File: config.mk
export PLATFORM = asap7
export DESIGN_NAME = imem_loader
export DESIGN_NICKNAME = d
export VERILOG_FILES = /design/src/rtl/imem_loader_pkg.sv /design/src/rtl/imem_loader_word_assembler.sv /design/src/rtl/imem_loader.sv
export SDC_FILE = /design/constraint.sdc
export NUM_CORES = 1
export LEC_CHECK = 0
export BUFFER_PORTS_ARGS = -buffer_cell BUFx4_ASAP7_75t_R
export CORE_MARGIN = 1
export CORE_UTILIZATION = 35
export CORNER = BC
export DETAILED_ROUTE_END_ITERATION = 6
export PLACE_DENSITY = 0.6
export SYNTH_ARGS = -nofsm -noshare
export SYNTH_HDL_FRONTEND = slang
export SYNTH_SLANG_ARGS = --single-unit
File: constraint.sdc
# times in ps, capacitances in fF
create_clock -name clk -period 290 [get_ports clk]
set_clock_uncertainty 5 [all_clocks]
set_input_delay 14.5 -clock clk [delete_from_list [all_inputs] [get_ports clk]]
set_output_delay 14.5 -clock clk [all_outputs]
set_load 2 [all_outputs]
File: src/rtl/imem_loader_pkg.sv
// Shared definitions for the instruction-memory loader.
//   HDR_BYTE : frame start marker.
//   CNT_W    : width of the frame word count and of the word index.
//   state_t  : loader FSM states.
package imem_loader_pkg;

  localparam logic [7:0] HDR_BYTE = 8'hA5;
  localparam int         CNT_W    = 16;

  typedef enum logic [2:0] {
    S_IDLE   = 3'd0,
    S_LEN_LO = 3'd1,
    S_LEN_HI = 3'd2,
    S_DATA   = 3'd3,
    S_WRITE  = 3'd4,
    S_CSUM   = 3'd5
  } state_t;

endpackage

File: src/rtl/imem_loader_word_assembler.sv
// Byte-to-word assembler for the loader data phase.
// Ports:
//   clk, reset  : clock, asynchronous active-low reset
//   clear       : start of a new frame; zeroes index, partial word, checksum
//   take        : a data byte is accepted this cycle
//   byte_in     : the data byte
//   byte_idx    : position (0..3) the next data byte will occupy
//   word_next   : the word as it stands including byte_in (valid when byte_idx==3)
//   csum        : XOR of all data bytes accepted since clear
module imem_loader_word_assembler (
  input  logic        clk,
  input  logic        reset,
  input  logic        clear,
  input  logic        take,
  input  logic [7:0]  byte_in,
  output logic [1:0]  byte_idx,
  output logic [31:0] word_next,
  output logic [7:0]  csum
);

  // Only the three most recent bytes need storing; the fourth arrives
  // on byte_in in the same cycle the word is consumed.
  logic [23:0] partial;

  // Little-endian: each new byte enters at the top and older bytes shift
  // down, so the first byte of a word ends up in [7:0].
  assign word_next = {byte_in, partial};

  always_ff @(posedge clk or negedge reset) begin
    if (!reset) begin
      partial  <= '0;
      byte_idx <= '0;
      csum     <= '0;
    end else if (clear) begin
      partial  <= '0;
      byte_idx <= '0;
      csum     <= '0;
    end else if (take) begin
      partial  <= word_next[31:8];
      byte_idx <= byte_idx + 2'd1;
      csum     <= csum ^ byte_in;
    end
  end

endmodule

File: src/rtl/imem_loader.sv
// Boot loader: receives a framed byte stream and writes it into
// instruction memory while holding the CPU in reset.
// Frame: A5, N low, N high, 4*N data bytes (little-endian words), XOR checksum.
// Ports:
//   clk, reset          : clock, asynchronous active-low reset
//   in_valid/in_ready   : byte stream handshake, in_data is the byte
//   wr_valid/wr_ready   : memory write handshake, wr_addr/wr_data payload
//   cpu_hold            : keeps the core in reset until a good frame lands
//   busy, done, error   : frame in progress, good-frame pulse, sticky error
//   state               : current FSM state (debug visibility)
// Handshakes: a transfer happens on a rising edge where valid and ready are
// both high; the source holds its payload stable while valid && !ready.
module imem_loader
  import imem_loader_pkg::*;
#(
  parameter logic [31:0] BASE_ADDR = 32'h0000_0000,
  parameter int          MAX_WORDS = 256
) (
  input  logic        clk,
  input  logic        reset,
  input  logic        in_valid,
  input  logic [7:0]  in_data,
  output logic        in_ready,
  output logic        wr_valid,
  input  logic        wr_ready,
  output logic [31:0] wr_addr,
  output logic [31:0] wr_data,
  output logic        cpu_hold,
  output logic        busy,
  output logic        done,
  output logic        error,
  output logic [2:0]  state
);

  localparam logic [CNT_W:0] MAX_W = MAX_WORDS[CNT_W:0];

  state_t             state_q;
  logic [CNT_W-1:0]   n_words;
  logic [CNT_W-1:0]   word_idx;
  logic [CNT_W:0]     idx_next;
  logic [CNT_W-1:0]   n_full;
  logic               accept;
  logic               asm_clear;
  logic               asm_take;
  logic [1:0]         byte_idx;
  logic [31:0]        word_next;
  logic [7:0]         csum;

  assign in_ready  = (state_q != S_WRITE);
  assign busy      = (state_q != S_IDLE);
  assign state     = state_q;
  assign accept    = in_valid && in_ready;
  assign asm_clear = (state_q == S_IDLE) && accept && (in_data == HDR_BYTE);
  assign asm_take  = (state_q == S_DATA) && accept;
  // Full count as seen while the high byte is on the bus.
  assign n_full    = {in_data, n_words[7:0]};
  // One extra bit so the last-word comparison cannot wrap.
  assign idx_next  = {1'b0, word_idx} + 1'b1;

  imem_loader_word_assembler u_word_assembler (
    .clk       (clk),
    .reset     (reset),
    .clear     (asm_clear),
    .take      (asm_take),
    .byte_in   (in_data),
    .byte_idx  (byte_idx),
    .word_next (word_next),
    .csum      (csum)
  );

  always_ff @(posedge clk or negedge reset) begin
    if (!reset) begin
      state_q  <= S_IDLE;
      n_words  <= '0;
      word_idx <= '0;
      wr_valid <= 1'b0;
      wr_addr  <= '0;
      wr_data  <= '0;
      cpu_hold <= 1'b1;
      done     <= 1'b0;
      error    <= 1'b0;
    end else begin
      done <= 1'b0;
      case (state_q)
        S_IDLE: begin
          // Anything other than the header is line noise and is dropped.
          if (accept && in_data == HDR_BYTE) begin
            state_q  <= S_LEN_LO;
            cpu_hold <= 1'b1;
            error    <= 1'b0;
            word_idx <= '0;
          end
        end
        S_LEN_LO: begin
          if (accept) begin
            n_words <= {8'h00, in_data};
            state_q <= S_LEN_HI;
          end
        end
        S_LEN_HI: begin
          if (accept) begin
            n_words <= n_full;
            if ({1'b0, n_full} > MAX_W) begin
              error   <= 1'b1;
              state_q <= S_IDLE;
            end else if (n_full == '0) begin
              state_q <= S_CSUM;
            end else begin
              state_q <= S_DATA;
            end
          end
        end
        S_DATA: begin
          if (asm_take && byte_idx == 2'd3) begin
            wr_data  <= word_next;
            wr_addr  <= BASE_ADDR + {14'b0, word_idx, 2'b00};
            wr_valid <= 1'b1;
            state_q  <= S_WRITE;
          end
        end
        S_WRITE: begin
          // in_ready is low here, so the stream stalls until memory accepts.
          if (wr_ready) begin
            wr_valid <= 1'b0;
            word_idx <= idx_next[CNT_W-1:0];
            state_q  <= (idx_next < {1'b0, n_words}) ? S_DATA : S_CSUM;
          end
        end
        S_CSUM: begin
          if (accept) begin
            if (in_data == csum) begin
              done     <= 1'b1;
              cpu_hold <= 1'b0;
            end else begin
              error <= 1'b1;
            end
            state_q <= S_IDLE;
          end
        end
        default: state_q <= S_IDLE;
      endcase
    end
  end

endmodule

==> qor.yml, run 1 <==
run_status:
  status: "complete, no violations"
clock_network:
  cts-buffers-inserted: 17
  clkTransAtPathRegs_ps: 12
  cts_tree: "built"
  cts_buffer_depth: 2
  clk_latency_ps: 64
  ctsHtreeMaxLevel: 4
  cts_sinks: 121
  cts_resized: 0
  cts_root_buffer: "BUFx4"
worst_hold_path:
  whs_path_depth: 4
  hold_path_class: "input port to register"
  hp-start: "in_valid"
  min_to: "done"
logic_synthesis:
  synthTopCellsByArea: "DFFASRHQNx1 48%, OA21x2 6.8%, AO21x1 5.6%"
  synth.most_common_cell: "DFFASRHQNx1"
  netlist_instances: 676
  ys_warn_count: 1
  ys_types: 39
  synth_area_um2: 95.7
  yosys-top-cells-count: "121 x DFFASRHQNx1, 90 x INVx1, 64 x OA21x2"
  syn_avg_cell_area_um2: 0.142
  ys_ff_latch: 121
  yosys.area.top_type_share: 0.479
  ys_seq_area_frac: 0.479
  ys_async_sr_fraction: 1.00
  yosys_most_used_dff: "DFFASRHQNx1"
  synth_area_leader_cell: "DFFASRHQNx1"
placement:
  dp.cells: 967
  placed_area_um2: 110
  dp_slack_ps: 4.87
  numPortBuffers: 68
  dp_hpwl_mm: 1.37
  gp_congestion: 0.564
floorplanning:
  placementRows: 60
  core_um2: 267
  fp.dieW_um: 18.5
  ios: 85
  fp.dieH_um: 18.5
  die-area_um2: 344
  start_util: 0.359
timing:
  tns_ps: 0
  grt_setup_unrepaired: "yes"
  max_freq_mhz: 3450
  slew_violations: 0
  slew_headroom: 0.586
  final.setup.worst_slack_ps: 0.312
  worstMarginPinSlew_ps: 132
  setup_viol: 0
  hold_viol: 0
  layout_worst_path_cycle_share: 0.999
  whs_ps: 2.93
  period_needed_ps: 290
power_and_ir_drop:
  sequentialPowerShare: 0.352
  p_int_mw: 2.34
  power_frac_comb: 0.462
  irDropWorstVdd_mv: 9.25
  finalPower_mw: 3.62
  p_switching_mw: 1.28
  power.share.clock: 0.186
  sw_frac_of_total: 0.354
  powerDensity_mw_per_mm2: 30800
  leakage_nw: 59.4
setup_path:
  crit_path_top_delay_cell: "DFFASRHQNx1"
  worstPathCellList: "OR4x1, BUFx3, OR4x1, XOR2x2, XNOR2x2, AO221x1, AO21x1, AOI21x1, AO221x2"
  end_kind: "register"
  crit_top_cell: "OR4x1"
  cp_max_fo: 9
  cp-start-kind: "register"
  critical_path_buf_inv_count: 1
  arrival_ps: 330
  rrSetupSlack_ps: 0.3
  worstPathRequired_ps: 331
  reg2reg_depth: 9
  cpPeakStageDelay_ps: 42
  rr_endpoint: "state[2]"
  r2r_start: "word_idx[3]"
  critical_path_class: "register to register"
  path_delay_family: "compound AO/OA/AOI/OAI gates"
cells_and_area:
  multi_input_area_um2: 41.2
  n_antenna_cell: 0
  drive_gt1_frac: 0.312
  area_delta_synth_final_pct: 22.7
  final_area_um2: 117
  fill_cells: 1431
  seqCellArea_um2: 45.9
  nNetsFinal: 907
  final_cells: 1028
  fin_util: 0.440
detailed_routing:
  drt_wl_total_mm: 2.04
  drt_iter0_drc: 146
  wl_per_cell_um: 1.98
  final_antenna_net_count: 0
  via_count: 6901
  drtPass1Iterations: 4
  drc: 0
  viasPerCell: 6.71
global_route:
  grt_first_pass_wirelength_mm: 3.22
  grt_max_degree: 69
  gr-usage-all-layers: 0.0734
  first_global_vias: 6133
  grt-ovfl-total: 0
job:
  drv_cap: 0
## routing by layer
metal / global-route usage / vias up / wire length [um]
M1: - / 2544 / -
M2: 0.181 / 3894 / 833
M3: 0.137 / 395 / 971
M4: 0.0222 / 68 / 177
M5: 0.0212 / 0 / 54
M6: 0 / 0 / 0
M7: 0 / - / 0
## cells by family (layout without fill, tap and decap cells)
family          count (synthesis)  after routing  share of synthesized area
xor+xnor                       19             19                     0.0318
other cells                     2            137                   0.000914
flops                         121            121                      0.479
buf+inv                       154            251                     0.0914
fa+ha+maj                       2              2                    0.00274
simple gates                  178            178                      0.171
compound gates                200            200                      0.223
## timing repair
item                                    CTS  global route
hold buffers                             26             2
endpoints found under the hold margin    93             9
endpoints found under the setup margin    0             1
setup buffers                             0             1
## worst max-delay path by stage
stage / start / to / cells past startpoint
after CTS: word_idx[10] / state[2] / 9
after global routing: word_idx[2] / state[2] / 9
final: word_idx[3] / state[2] / 9
after floorplan: word_idx[9] / state[2] / 8
after detailed placement: word_idx[10] / state[2] / 9
after global placement: word_idx[10] / state[2] / 9
## power by group through the flow
stage / clock [mW] / combinational, mW / sequential (mW)
floorplan: 0 / 1.27 / 1.26
global placement: 0 / 1.65 / 1.29
detailed placement: 0 / 1.66 / 1.29
CTS: 0.684 / 1.68 / 1.28
global route: 0.707 / 1.75 / 1.29
finish: 0.675 / 1.67 / 1.28
## cell type report
| class | instances | share of cell area |
|---|---|---|
| Timing Repair Buffer | 128 | 0.102 |
| Clock inverter | 12 | 0.0112 |
| Tie cell | 137 | 0.0510 |
| Tap cell | 120 | 0.0298 |
| Multi-Input combinational cell | 399 | 0.350 |
| Inverter | 91 | 0.0340 |
| Clock buffer | 20 | 0.0314 |
| Sequential cell | 121 | 0.390 |
## flip-flops by register name, summed over array words and instances, names as in the netlist
signal and flops:
wr_data 32, u_word_assembler.partial 24, n_words 16, word_idx 16
wr_addr 16, u_word_assembler.csum 8, state 3, u_word_assembler.byte_idx 2
cpu_hold 1, done 1, error 1, wr_valid 1
## cells in the final DEF, fill, tap and decap left out, drive strengths merged, types with 2 or more instances in the layout
cell	count
OA31	2
AND2	16
MAJ	2
OAI21	37
NOR3	4
OR5	3
XOR2	12
NAND2	51
NOR2	22
AOI22	2
AO221	6
AND3	22
AND4	6
OR4	7
BUF	148
XNOR2	7
OA22	2
OA211	5
OR2	8
OR3	37
TIELO	16
AO21	61
TIEHI	121
OA21	64
AO32	15
DFFASRHQN	121
INV	102
AO22	2
## worst reg2reg max path, delay by kind of cell (launching register included)
kind,cells,stage delay [ps]
buffers and inverters,1,23
and+or+nand+nor,2,69
AOI/OAI and AO/OA,4,78
xor gates and xnor gates,2,57
DFF,1,42
Note: power is estimated with default switching activity, not from simulation.
==> inputs of run 2 (changes only) <==
==> constraint.sdc (replaced) <==
# times in ps, capacitances in fF
create_clock -name clk -period 290 [get_ports clk]
set_clock_uncertainty 5 [all_clocks]
set_input_delay 29 -clock clk [delete_from_list [all_inputs] [get_ports clk]]
set_output_delay 29 -clock clk [all_outputs]
set_load 2 [all_outputs]
==> qor.yml, run 2 (synthesis results as in run 1) <==
timing:
  slew_violations: 0
  final.setup.worst_slack_ps: -2.45
  grt_setup_unrepaired: "yes"
  period_needed_ps: 292
  worstMarginPinSlew_ps: 184
  hold_viol: 0
  setup_viol: 6
  max_freq_mhz: 3420
  layout_worst_path_cycle_share: 1.01
  slew_headroom: 0.425
placement:
  numPortBuffers: 68
  gp_congestion: 0.565
  dp.cells: 967
  dp_slack_ps: 4.96
  dp_hpwl_mm: 1.36
detailed_routing:
  drt_iter0_drc: 202
  drt_wl_total_mm: 1.99
  final_antenna_net_count: 0
  drtPass1Iterations: 4
  drc: 0
  wl_per_cell_um: 1.94
  viasPerCell: 6.62
  via_count: 6795
global_route:
  first_global_vias: 5965
  grt_first_pass_wirelength_mm: 3.13
  grt_max_degree: 74
  gr-usage-all-layers: 0.0710
  grt-ovfl-total: 0
clock_network:
  clkTransAtPathRegs_ps: 12
  cts-buffers-inserted: 17
  cts_sinks: 121
  cts_resized: 0
  ctsHtreeMaxLevel: 4
  cts_tree: "built"
  cts_root_buffer: "BUFx4"
  clk_latency_ps: 65
  cts_buffer_depth: 2
cells_and_area:
  n_antenna_cell: 0
  area_delta_synth_final_pct: 24.1
  final_cells: 1026
  most-common-layout-cells: "121 x DFFASRHQNx1, 121 x TIEHIx1, 90 x INVx1, 69 x BUFx4, 64 x OA21x2"
  drive_gt1_frac: 0.310
  largest_reg_flops: 32
  nNetsFinal: 905
  regMostFlops: "wr_data"
  largestRegisters: "wr_data: 32 flops, u_word_assembler.partial: 24 flops"
floorplanning:
  start_util: 0.359
  core_um2: 267
  die-area_um2: 344
  fp.dieH_um: 18.5
  ios: 85
  fp.dieW_um: 18.5
  placementRows: 60
setup_path:
  cp-start-kind: "register"
  crit_start: "state[1]"
  critical_path_class: "register to register"
  cp_max_fo: 73
  worstPathRequired_ps: 332
  arrival_ps: 335
  r2r_start: "state[1]"
  end_kind: "register"
power_and_ir_drop:
  powerDensity_mw_per_mm2: 30900
  irDropWorstVdd_mv: 8.67
  leakage_nw: 60.1
  finalPower_mw: 3.67
run_status:
  status: "finished with violations"
  violations: "negative setup slack"
job:
  drv_cap: 0
worst_hold_path:
  hp-start: "in_data[1]"
  hold_path_class: "input port to register"
## run 2: what timing repair did
item                                    in CTS  in global routing
endpoints found under the setup margin       0                  1
setup buffers                                0                  1
hold endpoints to repair                    95                  7
hold buffers                                21                  5
## run 2: worst max-delay path, cell delays in order, from the launching register on
cell and delay [ps]:
DFFASRHQNx1 69, OR4x1 42, NOR3x2 27, BUFx24 27, NAND2x1 29, OA21x2 19
## run 2: per-stage QoR
step	util	cell area (um^2)	setup TNS [ps]	hold WS, ps
finish	0.445	119	-8.20	2.44
global route	0.445	119	-3.08	0.484
detailed placement	0.414	111	0	35.6
global placement	0.414	111	0	35.1
CTS	0.444	118	0	0.151
floorplan	-	102	0	-1.79
## run 2: cell type report
type                    count  area, um^2
multi-input cells         399        41.2
clock buffers              20        4.01
tie cells                 137        5.99
well taps                 120        3.50
flip-flops and latches    121        45.9
fillers                  1359         148
inverters                  91        3.99
clock inverters            12        2.26
repair buffers            126        12.0
## run 2: worst paths after layout
check | endpoint | slack [ps] | cells past startpoint
hold / removal | u_word_assembler.csum[1] | 2 | 4
min in group asynchronous | cpu_hold | 7 | 5
setup reg to reg | wr_addr[6] | -2 | 5
setup / recovery | wr_addr[6] | -2 | 5
max in group asynchronous | wr_data[22] | 187 | 5
hold reg to reg | u_word_assembler.partial[5] | 34 | 1
## run 2: per-layer routing
layer	global-route usage	routed length, um	share of wire
M2	0.176	817	0.41
M3	0.132	942	0.47
M4	0.0205	166	0.084
M5	0.0222	61	0.031
M6	0	0	0
M7	0	0	0
## run 2: power breakdown
part	leakage (nW)	internal [mW]	total (mW)	switching (mW)
Sequential	14.0	1.05	1.28	0.225
Clock	4.79	0.419	0.733	0.314
Combinational	41.3	0.908	1.66	0.753
Total	60.1	2.38	3.67	1.29
